--- config.mk ---
export PLATFORM = asap7
export DESIGN_NAME = mem_arbiter_flat
export DESIGN_NICKNAME = d
export VERILOG_FILES = /design/src/rtl/mem_pkg.sv /design/src/rtl/mem_arbiter_if.sv /design/src/rtl/mem_arbiter_rr_picker.sv /design/src/rtl/mem_arbiter.sv /design/src/flat_wrapper.sv
export SDC_FILE = /design/constraint.sdc
export NUM_CORES = 1
export LEC_CHECK = 0
export BUFFER_PORTS_ARGS = -buffer_cell BUFx2_ASAP7_75t_R
export CAP_MARGIN = 20
export CORE_MARGIN = 3
export CORE_UTILIZATION = 33
export CORNER = TC
export DETAILED_ROUTE_END_ITERATION = 7
export PLACE_DENSITY = 0.84
export SLEW_MARGIN = 20
export SYNTH_ARGS = -nofsm -noshare
export SYNTH_HDL_FRONTEND = slang
export SYNTH_SLANG_ARGS = --single-unit
--- constraint.sdc ---
# times in ps, capacitances in fF
create_clock -name clk -period 340 [get_ports clk]
set_input_delay 34 -clock clk [delete_from_list [all_inputs] [get_ports clk]]
set_output_delay 34 -clock clk [all_outputs]
set_load 3 [all_outputs]
--- src/rtl/mem_pkg.sv ---
// Shared packet-buffer SRAM geometry and arbiter defaults.
package mem_pkg;
  localparam int NUM_BLOCKS        = 64;
  localparam int ADDR_W            = $clog2(NUM_BLOCKS);
  localparam int BLOCK_BITS        = 32;
  localparam int NUM_PORTS_DEFAULT = 4;

  function automatic int ptr_w(input int n);
    return (n > 1) ? $clog2(n) : 1;
  endfunction
endpackage

--- src/rtl/mem_arbiter_if.sv ---
// Requester-side and SRAM-side bus of mem_arbiter; slave is the arbiter view.
interface mem_arbiter_if import mem_pkg::*; #(
    parameter int NUM_PORTS = NUM_PORTS_DEFAULT
) ();
    logic [NUM_PORTS-1:0]                 wr_req_i;
    logic [NUM_PORTS-1:0][ADDR_W-1:0]     wr_addr_i;
    logic [NUM_PORTS-1:0][BLOCK_BITS-1:0] wr_data_i;
    logic [NUM_PORTS-1:0]                 wr_gnt_o;
    logic [NUM_PORTS-1:0]                 rd_req_i;
    logic [NUM_PORTS-1:0][ADDR_W-1:0]     rd_addr_i;
    logic [NUM_PORTS-1:0]                 rd_gnt_o;
    logic [NUM_PORTS-1:0]                 rd_valid_o;
    logic [BLOCK_BITS-1:0]                rd_data_o;
    logic                                 sram_we_o;
    logic [ADDR_W-1:0]                    sram_waddr_o;
    logic [BLOCK_BITS-1:0]                sram_wdata_o;
    logic [ADDR_W-1:0]                    sram_raddr_o;
    logic [BLOCK_BITS-1:0]                sram_rdata_i;

    modport slave (
        input  wr_req_i, wr_addr_i, wr_data_i, rd_req_i, rd_addr_i, sram_rdata_i,
        output wr_gnt_o, rd_gnt_o, rd_valid_o, rd_data_o,
               sram_we_o, sram_waddr_o, sram_wdata_o, sram_raddr_o
    );

    modport master (
        output wr_req_i, wr_addr_i, wr_data_i, rd_req_i, rd_addr_i, sram_rdata_i,
        input  wr_gnt_o, rd_gnt_o, rd_valid_o, rd_data_o,
               sram_we_o, sram_waddr_o, sram_wdata_o, sram_raddr_o
    );
endinterface

--- src/rtl/mem_arbiter_rr_picker.sv ---
// Stateless round-robin picker: first requester at or above ptr, wrapping.
module rr_picker import mem_pkg::*; #(
    parameter  int NUM_PORTS = NUM_PORTS_DEFAULT,
    localparam int PTR_W     = ptr_w(NUM_PORTS)
) (
    input  logic [NUM_PORTS-1:0] req,
    input  logic [PTR_W-1:0]     ptr,
    output logic [NUM_PORTS-1:0] gnt,
    output logic [PTR_W-1:0]     next_ptr
);
    logic [NUM_PORTS-1:0] w_mask;
    logic [NUM_PORTS-1:0] w_hi;
    logic [NUM_PORTS-1:0] w_src;

    // Prefer requesters at/above ptr; fall back to the lowest one to wrap.
    always_comb begin
        w_mask   = ~((NUM_PORTS'(1) << ptr) - NUM_PORTS'(1));
        w_hi     = req & w_mask;
        w_src    = (|w_hi) ? w_hi : req;
        gnt      = w_src & (~w_src + NUM_PORTS'(1));
        next_ptr = ptr;
        for (int i = 0; i < NUM_PORTS; i++) begin
            if (gnt[i]) next_ptr = (i == NUM_PORTS - 1) ? '0 : PTR_W'(i + 1);
        end
    end
endmodule

--- src/rtl/mem_arbiter.sv ---
// Independent round-robin write/read arbitration in front of the packet SRAM.
// Define MEM_ARB_FWD_EN for same-cycle write-to-read forwarding.
module mem_arbiter import mem_pkg::*; #(
    parameter int NUM_PORTS = NUM_PORTS_DEFAULT
) (
    input  logic          clk,
    input  logic          rst_n,
    mem_arbiter_if.slave  bus
);
    localparam int PTR_W = ptr_w(NUM_PORTS);

    logic [PTR_W-1:0]      r_wr_ptr, r_rd_ptr;
    logic [PTR_W-1:0]      w_wr_nxt, w_rd_nxt;
    logic [NUM_PORTS-1:0]  w_wr_req, w_rd_req;
    logic [NUM_PORTS-1:0]  w_wr_gnt, w_rd_gnt;
    logic [NUM_PORTS-1:0]  r_rd_gnt_q;
    logic                  w_we;
    logic [ADDR_W-1:0]     w_waddr, w_raddr;
    logic [BLOCK_BITS-1:0] w_wdata;

    // No grant may escape while reset is held.
    assign w_wr_req = rst_n ? bus.wr_req_i : '0;
    assign w_rd_req = rst_n ? bus.rd_req_i : '0;

    rr_picker #(.NUM_PORTS(NUM_PORTS)) u_wr_pick (
        .req(w_wr_req), .ptr(r_wr_ptr), .gnt(w_wr_gnt), .next_ptr(w_wr_nxt)
    );

    rr_picker #(.NUM_PORTS(NUM_PORTS)) u_rd_pick (
        .req(w_rd_req), .ptr(r_rd_ptr), .gnt(w_rd_gnt), .next_ptr(w_rd_nxt)
    );

    always_ff @(posedge clk or negedge rst_n) begin
        if (!rst_n) begin
            r_wr_ptr   <= '0;
            r_rd_ptr   <= '0;
            r_rd_gnt_q <= '0;
        end else begin
            r_wr_ptr   <= w_wr_nxt;
            r_rd_ptr   <= w_rd_nxt;
            r_rd_gnt_q <= w_rd_gnt;
        end
    end

    // One-hot grants make an OR-reduce mux; idle buses stay at zero.
    always_comb begin
        w_waddr = '0;
        w_wdata = '0;
        w_raddr = '0;
        for (int i = 0; i < NUM_PORTS; i++) begin
            if (w_wr_gnt[i]) begin
                w_waddr = w_waddr | bus.wr_addr_i[i];
                w_wdata = w_wdata | bus.wr_data_i[i];
            end
            if (w_rd_gnt[i]) w_raddr = w_raddr | bus.rd_addr_i[i];
        end
    end

    assign w_we             = |w_wr_gnt;
    assign bus.wr_gnt_o     = w_wr_gnt;
    assign bus.rd_gnt_o     = w_rd_gnt;
    assign bus.rd_valid_o   = r_rd_gnt_q;
    assign bus.sram_we_o    = w_we;
    assign bus.sram_waddr_o = w_waddr;
    assign bus.sram_wdata_o = w_wdata;
    assign bus.sram_raddr_o = w_raddr;

`ifdef MEM_ARB_FWD_EN
    logic                  r_fwd_q;
    logic [BLOCK_BITS-1:0] r_fwd_data_q;

    // SRAM returns pre-write data on a collision; substitute the written word.
    always_ff @(posedge clk or negedge rst_n) begin
        if (!rst_n) begin
            r_fwd_q      <= 1'b0;
            r_fwd_data_q <= '0;
        end else begin
            r_fwd_q      <= w_we && (w_waddr == w_raddr);
            r_fwd_data_q <= w_wdata;
        end
    end

    assign bus.rd_data_o = r_fwd_q ? r_fwd_data_q : bus.sram_rdata_i;
`else
    assign bus.rd_data_o = bus.sram_rdata_i;
`endif
endmodule

--- src/flat_wrapper.sv ---
// flat-port wrapper written by rule: the top's interface ports become plain ports
module mem_arbiter_flat import mem_pkg::*;
#(
    parameter int NUM_PORTS = NUM_PORTS_DEFAULT
)
  (clk, rst_n, bus_wr_req_i, bus_wr_addr_i, bus_wr_data_i, bus_rd_req_i, bus_rd_addr_i, bus_sram_rdata_i, bus_wr_gnt_o, bus_rd_gnt_o, bus_rd_valid_o, bus_rd_data_o, bus_sram_we_o, bus_sram_waddr_o, bus_sram_wdata_o, bus_sram_raddr_o);
  mem_arbiter_if #(.NUM_PORTS(NUM_PORTS)) bus_i ();
  input  logic clk;
  input  logic rst_n;
  input wire logic [$bits(bus_i.wr_req_i)-1:0] bus_wr_req_i;
  input wire logic [$bits(bus_i.wr_addr_i)-1:0] bus_wr_addr_i;
  input wire logic [$bits(bus_i.wr_data_i)-1:0] bus_wr_data_i;
  input wire logic [$bits(bus_i.rd_req_i)-1:0] bus_rd_req_i;
  input wire logic [$bits(bus_i.rd_addr_i)-1:0] bus_rd_addr_i;
  input wire logic [$bits(bus_i.sram_rdata_i)-1:0] bus_sram_rdata_i;
  output wire logic [$bits(bus_i.wr_gnt_o)-1:0] bus_wr_gnt_o;
  output wire logic [$bits(bus_i.rd_gnt_o)-1:0] bus_rd_gnt_o;
  output wire logic [$bits(bus_i.rd_valid_o)-1:0] bus_rd_valid_o;
  output wire logic [$bits(bus_i.rd_data_o)-1:0] bus_rd_data_o;
  output wire logic [$bits(bus_i.sram_we_o)-1:0] bus_sram_we_o;
  output wire logic [$bits(bus_i.sram_waddr_o)-1:0] bus_sram_waddr_o;
  output wire logic [$bits(bus_i.sram_wdata_o)-1:0] bus_sram_wdata_o;
  output wire logic [$bits(bus_i.sram_raddr_o)-1:0] bus_sram_raddr_o;
  assign bus_i.wr_req_i = bus_wr_req_i;
  assign bus_i.wr_addr_i = bus_wr_addr_i;
  assign bus_i.wr_data_i = bus_wr_data_i;
  assign bus_i.rd_req_i = bus_rd_req_i;
  assign bus_i.rd_addr_i = bus_rd_addr_i;
  assign bus_i.sram_rdata_i = bus_sram_rdata_i;
  assign bus_wr_gnt_o = bus_i.wr_gnt_o;
  assign bus_rd_gnt_o = bus_i.rd_gnt_o;
  assign bus_rd_valid_o = bus_i.rd_valid_o;
  assign bus_rd_data_o = bus_i.rd_data_o;
  assign bus_sram_we_o = bus_i.sram_we_o;
  assign bus_sram_waddr_o = bus_i.sram_waddr_o;
  assign bus_sram_wdata_o = bus_i.sram_wdata_o;
  assign bus_sram_raddr_o = bus_i.sram_raddr_o;
  mem_arbiter #(.NUM_PORTS(NUM_PORTS)) u_core (.clk(clk), .rst_n(rst_n), .bus(bus_i));
endmodule
==> results of run 1 <==
[state kept, by name (all words and copies together), names as in the netlist]
register	count
u_core.r_rd_ptr	2
u_core.r_wr_ptr	2
u_core.bus.rd_valid_o	4
[metal layers]
metal / vias to the layer above / track usage (%)
M1: 1346 / -
M2: 1863 / 13.8
M3: 455 / 12.4
M4: 166 / 8.14
M5: 26 / 7.99
M6: 0 / 0.533
M7: - / 0
[cell families after synthesis]
family          count (synthesis)  synth area share [%]
compound gates                113                  55.2
buf+inv                        72                  20.7
flops                           8                  11.5
other cells                     1                 0.165
simple gates                   35                  12.4
[placed cells by master (no fill, tap or decap), types with 8 or more instances in the layout]
| cell type | count |
|---|---|
| BUFx6f | 18 |
| TIEHIx1 | 8 |
| INVx1 | 10 |
| DFFASRHQNx1 | 8 |
| AO32x1 | 39 |
| AO21x1 | 10 |
| AND3x1 | 8 |
| BUFx2 | 202 |
| AO221x1 | 34 |
| AO221x2 | 10 |
| BUFx3 | 47 |
[layout make-up]
type / count / area (um^2) / share of cell area [%]
multi-input cells: 148 / 18.3 / 39.9
inverters: 13 / 0.612 / 1.33
flip-flops and latches: 8 / 3.03 / 6.61
well taps: 64 / 1.87 / 4.07
tie cells: 8 / 0.350 / 0.763
clock buffers: 3 / 0.219 / 0.477
repair buffers: 266 / 21.5 / 46.8
[stage by stage]
step / power (uW) / cell area (um^2) / setup WS (ps) / hold WS, ps / TNS, ps
global placement: 213 / 42.8 / 18.8 / 53.9 / 0
floorplan: 153 / 26.7 / 28.0 / 12.8 / 0
global route: 270 / 45.9 / -21.4 / 12.0 / -678
CTS: 253 / 45.0 / -9.44 / 12.4 / -173
finish: 260 / 45.9 / -14.4 / 12.5 / -296
detailed placement: 215 / 42.8 / 14.5 / 53.7 / 0
[where the power goes]
group / internal (uW) / switching (uW)
clock network: 9.03 / 9.45
registers: 27.8 / 4.99
logic: 114 / 94.1
[what timing repair did]
item,4_1_cts,5_1_grt
setup buffers,5,2
endpoints found under the setup margin,44,44
cloned,1,0
gates resized for setup,66,18
pin swaps,13,6
[final timing paths]
check,endpoint,slack (ps),depth (start not counted)
max reg2reg,u_core.bus.rd_valid_o[1]$_DFF_PN0_,108,6
min,u_core.r_wr_ptr[1]$_DFFE_PN0P_,13,2
min reg2reg,u_core.r_wr_ptr[0]$_DFFE_PN0P_,105,3
max,bus_sram_wdata_o[15],-14,7
min in group clk,u_core.bus.rd_valid_o[2]$_DFF_PN0_,39,2
max in group asynchronous,u_core.bus.rd_valid_o[2]$_DFF_PN0_,307,2
==> summary.md, run 1 <==
| Metric | Value |
|---|---|
| TritonCTS buffer count | 3 |
| Fin crit share | 104% |
| Final Max Tran Viols | 0 |
| Min cycle time layout | 354 ps |
| Share of layout cells above drive strength 1 | 69.5% |
| Max Clk Rate | 2820 MHz |
| Post-synth top area share | 18.8% |
| Vias post-DR | 3856 |
| Finish-stage setup viols | 38 |
| CP startpoint | u_core.r_wr_ptr[0]$_DFFE_PN0P_ |
| Clk buf depth | 2 |
| Largest net degree at the start of global routing | 40 |
| Worst-path maximum fanout | 39 |
| Post-route antenna net violation count | 0 |
| Fin util | 59.6% |
| Number of diodes | 0 |
| Tightest Pin Transition | 66.2 ps |
| Worst Path Buf+Inv | 3 |
| CP startpoint kind | flip-flop |
| Top delay family on crit path | compound AO/OA/AOI/OAI gates |
| Max cap viols | 0 |
| Synth cell count leaders | BUFx2 (50), AO32x1 (39), AO221x1 (34), INVx1 (12) |
| CP most frequent cell | BUFx6f |
| Asr flop ratio synth | 100% |
| First-pass GRT wire length | 2330 um |
| Slew headroom | 79.3% |
| Drt total wl | 1720 um |
| Fillers | 405 |
| Worst path max stage delay | 67 ps |
| Setup CP Type | reg -> out |
| Final Skew | 2.41 ps |
| M2 wire length | 488 um |
| Vias in the first global route | 3646 |
| WP data required | 306 ps |
| Leakage power total | 0.0418 uW |
| Yosys warns | 1 |
| Avg Synthesized Cell Area | 0.115 um^2 |
| Clock Latency Late Sink | 38 ps |
| P per Cell Area | 5660 mW/mm^2 |
| HP Class | in -> async |
| H-tree Lvls | 1 |
| Sequential fraction of the synthesis area | 11.5% |
| Clock slew at the register clock pins of the worst setup and hold paths | 15 ps |
| I/O Pins | 307 |
| Starting Density | 34.3% |
| Register bit count reported by yosys | 8 |
| Avg WL per Cell | 3.37 um |
| Inst Count DP | 499 |
| Via density per instance | 7.56 |
| Final HPWL from detailed placement | 1480 um |
| RSZ-0062 raised after global routing | true |
| WL M4 | 355 um |
| Synth area leaders | AO221x1 (19%), AO32x1 (17%), BUFx2 (14%) |
| Reg2reg start | u_core.r_rd_ptr[0]$_DFFE_PN0P_ |
| Sink Count | 8 |
| Hold Vio Cnt, Final | 0 |
| Core area | 77.0 um^2 |
| Top Layer Used | M6 |
| Die width | 14.9 um |
| Synthesis-to-layout area growth | 73.6% |
| Slowest cell on the critical path | DFFASRHQNx1 |
| Port Buf Inserts | 242 |
| Final WS setup | -14.4 ps |
| Initial DRC count | 201 |
| Final net count | 666 |
| Max IR drop VDD | 0.00125 V |
| WL M3 | 588 um |
| Cell area after synthesis | 26.4 um^2 |
| Cell taking the most area after synthesis | AO221x1 |
| Critical Path, Cell by Cell | BUFx3 -> AOI21x1 -> OA211x2 -> BUFx6f -> AO32x1 -> AO221x2 -> BUFx6f |
| GRT overflow | 0 |
| Critical Path End Type | primary output |
| Gpl congestion | 0.557 |
| Synth unique cells | 30 |
| Status | complete, but fails checks |
| Primary flip-flop cell chosen by synthesis mapping | DFFASRHQNx1 |
| DRC | 0 |
| Top-count cell post-synth | BUFx2 |
| Die area | 223 um^2 |
| Cell Count, Final, Fillers Out | 510 |
| Root Driver | BUFx2 |
| Post-Syn Instances | 229 |
| TritonCTS clock tree | built |
| Worst path arrival time | 320 ps |
| Row cnt | 32 |
| Drt first pass iters | 4 |
| Die Y | 14.9 um |
| GRT Resource Usage Total | 8.41% |
| Cts hold-fix bufs | 0 |
| Failing checks | negative setup slack |
Power figures use the tool's default switching activity.
==> run 2, diff against run 1 <==
Clock period 340 ps to 390 ps, I/O delays scaled along.
==> run 2 against run 1 <==
  * The flow now finishes without violations
  * Final area is 5.8% lower
  * Combinational power is 23% lower
  * Global-route usage is 0.20 points lower
  * Critical endpoint is now bus_sram_waddr_o[1]
  * Largest cell class unchanged
==> summary.md, run 2 (same netlist as run 1, synthesis figures left out) <==
| Metric | Value |
|---|---|
| Leakage power total | 0.0357 uW |
| Clock slew at the register clock pins of the worst setup and hold paths | 16 ps |
| Clk buf depth | 2 |
| Gpl congestion | 0.559 |
| Max IR drop VDD | 0.000993 V |
| CP startpoint kind | flip-flop |
| Final net count | 658 |
| TritonCTS buffer count | 3 |
| Root Driver | BUFx2 |
| RSZ-0062 raised after global routing | false |
| Via density per instance | 7.35 |
| Core area | 77.0 um^2 |
| DRC | 0 |
| I/O Pins | 307 |
| First-pass GRT wire length | 2270 um |
| Worst path max stage delay | 65 ps |
| Drt first pass iters | 4 |
| Share of layout cells above drive strength 1 | 67.8% |
| Sink Count | 8 |
| M2 wire length | 493 um |
| Final Skew | 2.18 ps |
| Vias in the first global route | 3496 |
| Clock Latency Late Sink | 38 ps |
| WL M4 | 342 um |
| Final Power | 205 uW |
| Min cycle time layout | 377 ps |
| Number of diodes | 0 |
| Worst-path maximum fanout | 28 |
| Max cap viols | 0 |
| Status | complete, no violations |
| HP Class | in -> async |
| Critical Path, Cell by Cell | BUFx3 -> OR3x1 -> AO31x2 -> BUFx6f -> AO32x1 -> AO221x1 -> BUFx2 |
| Slowest cell on the critical path | DFFASRHQNx1 |
| Avg WL per Cell | 3.32 um |
| WP data required | 351 ps |
| H-tree Lvls | 1 |
| Die area | 223 um^2 |
| GRT overflow | 0 |
| Vias post-DR | 3692 |
| Final HPWL from detailed placement | 1460 um |
| Setup CP Type | reg -> out |
| Worst path arrival time | 338 ps |
| Max Clk Rate | 2650 MHz |
| Hold Vio Cnt, Final | 0 |
| Die width | 14.9 um |
| TritonCTS clock tree | built |
| Critical Path End Type | primary output |
| Max reg flops | 4 |
| Drt total wl | 1670 um |
| Fillers | 427 |
| Synthesis-to-layout area growth | 63.6% |
| Port Buf Inserts | 242 |
| WL M3 | 535 um |
| Row cnt | 32 |
| Total negative slack | 0 ps |
| P per Cell Area | 4740 mW/mm^2 |
| Die Y | 14.9 um |
| Slew headroom | 76.8% |
| Finish-stage setup viols | 0 |
| Largest net degree at the start of global routing | 40 |
| Tightest Pin Transition | 74.2 ps |
| Most common cell after layout, fill and taps aside | BUFx2 |
| Initial DRC count | 172 |
| Starting Density | 34.3% |
| Post-route antenna net violation count | 0 |
| Final Max Tran Viols | 0 |
| Most frequent cells in the layout | BUFx2 (246), AO32x1 (39), AO221x1 (34) |
| GRT Resource Usage Total | 8.21% |
| Fin crit share | 96.6% |
[run 2: cell types whose count changed in the layout (fill, tap and decap cells not counted), moves of 2 or more]
cell	delta
AND2x2	+6
BUFx4f	-2
BUFx2	+44
BUFx3	-38
BUFx6f	-14
AND2x4	-6
[run 2: layout make-up]
class,instances,area [um^2],area share (%)
Timing Repair Buffer,257,19.2,44.4
Sequential cell,8,3.03,7.01
Tap cell,64,1.87,4.32
Multi-Input combinational cell,149,18.0,41.6
Tie cell,8,0.350,0.809
Clock buffer,3,0.219,0.506
Inverter,13,0.598,1.38
[run 2: worst paths after layout]
path	slack, ps	from	end	cells past startpoint
setup / recovery	13	u_core.r_wr_ptr[1]$_DFFE_PN0P_	bus_sram_waddr_o[1]	7
hold / removal	12	rst_n	u_core.bus.rd_valid_o[1]$_DFF_PN0_	2
setup reg to reg	145	u_core.r_rd_ptr[1]$_DFFE_PN0P_	u_core.bus.rd_valid_o[3]$_DFF_PN0_	4
hold reg to reg	94	u_core.r_rd_ptr[0]$_DFFE_PN0P_	u_core.r_rd_ptr[0]$_DFFE_PN0P_	2
max in group asynchronous	321	rst_n	u_core.bus.rd_valid_o[3]$_DFF_PN0_	3
min in group clk	45	bus_rd_req_i[2]	u_core.bus.rd_valid_o[2]$_DFF_PN0_	2
[run 2: repair_timing]
action | in CTS | in global routing
pin swaps | 0 | 2
hold buffers | 1 | 0
setup endpoints to repair | 38 | 38
gates resized for setup | 2 | 4
endpoints found under the hold margin | 2 | 0
setup buffers | 3 | 4
gates cloned | 0 | 1
[run 2: layer usage]
metal / GRT usage [%] / part of all wire, % / vias up
M4: 7.81 / 20 / 164
M2: 14.0 / 30 / 1763
M7: 0 / 0 / -
M5: 8.00 / 17 / 24
M1: - / - / 1333
M6: 0.533 / 0.54 / 0
M3: 11.6 / 32 / 408
[run 2: per-stage QoR]
stage | cell area (um^2) | hold slack (ps) | util [%] | cells | worst slack [ps]
2_1_floorplan | 26.7 | 17.8 | - | 236 | 73.0
3_3_place_gp | 42.1 | 38.2 | 54.7 | 490 | 19.1
3_5_place_dp | 42.1 | 38.1 | 54.7 | 490 | 14.8
4_1_cts | 42.7 | 10.9 | 55.4 | 497 | 1.04
5_1_grt | 43.2 | 11.3 | 56.2 | 502 | 1.56
6_report | 43.2 | 12.4 | 56.2 | 502 | 13.1
[run 2: worst max-delay path: cells and delay by family, from the launching register on]
family	cells	cell delay, ps
flip-flops	1	65
AO/OA/AOI/OAI	3	103
buffers and inverters	3	89
AND/OR/NAND/NOR	1	33
[run 2: power breakdown]
| part | switching (uW) | internal (uW) |
|---|---|---|
| logic | 77.5 | 83.0 |
| clock network | 8.00 | 7.86 |
| registers | 4.52 | 24.3 |
| total | 90.0 | 115 |
==> run 3, diff against run 2 <==
Settings changed: ABC_AREA set to 1, BUFFER_PORTS_ARGS -buffer_cell BUFx2_ASAP7_75t_R to unset, CORE_UTILIZATION 33 to 45, DONT_BUFFER_PORTS set to 1, PLACE_DENSITY 0.84 to unset.
==> run 3 against run 2 <==
  * Register-to-register slack lost 56 ps
  * First-iteration DRC count shrank 56%
  * Total power grew 7.0%
  * Global-route usage shrank 0.89 points
  * Sequential share of layout area shrank 0.21 points
  * Sequential power grew 5%
  * Largest cell class is now multi-input combinational cells
  * Synthesized cell count grew 110%
  * Via count shrank 2.1%
  * Critical path depth grew 3
==> summary.md, run 3 <==
| Metric | Value |
|---|---|
| Number of diodes | 0 |
| Vias post-DR | 3613 |
| Worst path arrival time | 335 ps |
| Multi-input logic area | 31.8 um^2 |
| Tightest Pin Transition | 92.9 ps |
| Finish-stage setup viols | 0 |
| Sink Count | 8 |
| Final Skew | 1.65 ps |
| Worst-path maximum fanout | 39 |
| Max IR drop VDD | 0.00143 V |
| WL M4 | 387 um |
| HP Class | in -> async |
| Min cycle time layout | 374 ps |
| Hold Vio Cnt, Final | 0 |
| Final HPWL from detailed placement | 1470 um |
| H-tree Lvls | 1 |
| Final net count | 675 |
| Die Y | 15.9 um |
| Avg WL per Cell | 3.16 um |
| Sequential standard cell area | 3.03 um^2 |
| Cell area after synthesis | 44.1 um^2 |
| Post-route antenna net violation count | 0 |
| Critical Path End Type | primary output |
| I/O Pins | 307 |
| Avg Synthesized Cell Area | 0.0921 um^2 |
| Most frequent cells in the layout | INVx1 (103), NAND2x1 (71), NOR2x1 (45) |
| M2 wire length | 414 um |
| Setup CP Type | reg -> out |
| CP startpoint kind | flip-flop |
| Final Power | 220 uW |
| GRT overflow | 0 |
| Vias in the first global route | 3567 |
| Post-synth top area share | 14.1% |
| Fillers | 518 |
| Asr flop ratio synth | 100% |
| Fin crit share | 95.9% |
| Max reg flops | 4 |
| Max Clk Rate | 2670 MHz |
| Slew headroom | 71.0% |
| Share of layout cells above drive strength 1 | 13.2% |
| Register bit count reported by yosys | 8 |
| GRT Resource Usage Total | 7.33% |
| Status | complete, no violations |
| Worst Hold Margin | 14.0 ps |
| Clock Latency Late Sink | 37 ps |
| Root Driver | BUFx2 |
| Die area | 253 um^2 |
| RSZ-0062 raised after global routing | true |
| WP data required | 351 ps |
| Core area | 92.9 um^2 |
| TritonCTS buffer count | 3 |
| Leakage power total | 0.0348 uW |
| Clk buf depth | 2 |
| Die width | 15.9 um |
| Sequential fraction of the synthesis area | 6.87% |
| Drt total wl | 1660 um |
| P per Cell Area | 4930 mW/mm^2 |
| Synthesis-to-layout area growth | 0.992% |
| Final Max Tran Viols | 0 |
| Post-Syn Instances | 479 |
| Drt first pass iters | 4 |
| Most common cell after layout, fill and taps aside | INVx1 |
| Yosys warns | 1 |
| Inst Count DP | 511 |
| Synth area leaders | NAND2x1 (14%), OAI21x1 (12%), INVx1 (10%) |
| Initial DRC count | 76 |
| Port Buf Inserts | 0 |
| Synth unique cells | 21 |
| Primary flip-flop cell chosen by synthesis mapping | DFFASRHQNx1 |
| Cell taking the most area after synthesis | NAND2x1 |
| Max cap viols | 0 |
| Clock slew at the register clock pins of the worst setup and hold paths | 16 ps |
| TritonCTS clock tree | built |
| Row cnt | 35 |
| Cell Count, Final, Fillers Out | 525 |
| Largest net degree at the start of global routing | 42 |
| Synth cell count leaders | INVx1 (103), NAND2x1 (71), BUFx2 (48), NOR2x1 (45), OAI21x1 (44) |
| Starting Density | 47.5% |
| WL M3 | 454 um |
| Gpl congestion | 0.537 |
| DRC | 0 |
| Top-count cell post-synth | INVx1 |
| First-pass GRT wire length | 2250 um |
| Via density per instance | 6.88 |
[run 3: cell count changes in the layout (fill, tap and decap cells not counted), sizes merged, moves of 42 or more]
cell and change:
BUF -233, INV +91, NAND2 +86, NOR2 +47
AO221 -44, OAI21 +42
[run 3: layout make-up]
cell class / count / area share [%]
Clock buffer: 3 / 0.491
Timing Repair Buffer: 24 / 5.82
Sequential cell: 8 / 6.81
Multi-Input combinational cell: 308 / 71.3
Tie cell: 8 / 0.785
Tap cell: 70 / 4.58
Inverter: 104 / 10.2
[run 3: metrics by stage]
step	cell area, um^2	setup WS, ps	util, %	TNS (ps)
after detailed placement	43.1	40.8	46.4	0
final	44.6	16.0	48.0	0
after floorplan	44.4	65.8	-	0
after CTS	43.5	-1.80	46.8	-14.0
after global placement	43.1	44.8	46.4	0
after global routing	44.6	-2.22	48.0	-6.24
[run 3: routing by layer]
layer  part of all wire, %  global-route usage, %
M5                      24                   9.45
M2                      25                   11.4
M6                    0.72                  0.627
M3                      27                   8.98
M4                      23                   7.71
M7                       0                      0
[run 3: repair_timing]
item	CTS	global route
hold buffers	2	0
pin swaps	0	1
setup buffers	0	9
endpoints found under the hold margin	8	0
endpoints found under the setup margin	22	46
gates resized for setup	2	11
[run 3: worst paths after layout]
path	start	endpoint	slack, ps	depth (start not counted)
min in group clk	bus_rd_req_i[3]	u_core.r_rd_ptr[1]$_DFFE_PN0P_	38	3
max reg2reg	u_core.r_rd_ptr[1]$_DFFE_PN0P_	u_core.r_rd_ptr[0]$_DFFE_PN0P_	89	8
min	rst_n	u_core.bus.rd_valid_o[1]$_DFF_PN0_	14	2
max	u_core.r_wr_ptr[0]$_DFFE_PN0P_	bus_sram_wdata_o[25]	16	10
min reg2reg	u_core.r_wr_ptr[1]$_DFFE_PN0P_	u_core.r_wr_ptr[1]$_DFFE_PN0P_	75	2
max in group asynchronous	rst_n	u_core.r_wr_ptr[0]$_DFFE_PN0P_	362	2
[run 3: cell families (layout without fill, tap and decap cells)]
group                  count (synthesis)  in the layout  synth area share, %
and+or+nand+nor                      245            245                 55.2
buffers and inverters                162            131                 21.1
AOI/OAI and AO/OA                     63             63                 16.8
DFF                                    8              8                 6.87
other                                  1              8               0.0991
[run 3: critical path, cell delays in order (launching register included)]
cell and delay, ps:
DFFASRHQNx1 65, NOR2x1 23, OAI21x1 19, INVx1 12, AOI21x1 19, BUFx10 36, OAI21x1 17, BUFx5 41
OAI21x1 20, NOR2x1 18, NAND2x2 18
[run 3: where the power goes]
part           switching (uW)  total [uW]  internal [uW]  leakage [uW]
clock network            8.09        16.0           7.87      0.000205
registers                4.52        30.3           25.8       0.00132
logic                     117         173           56.3        0.0333
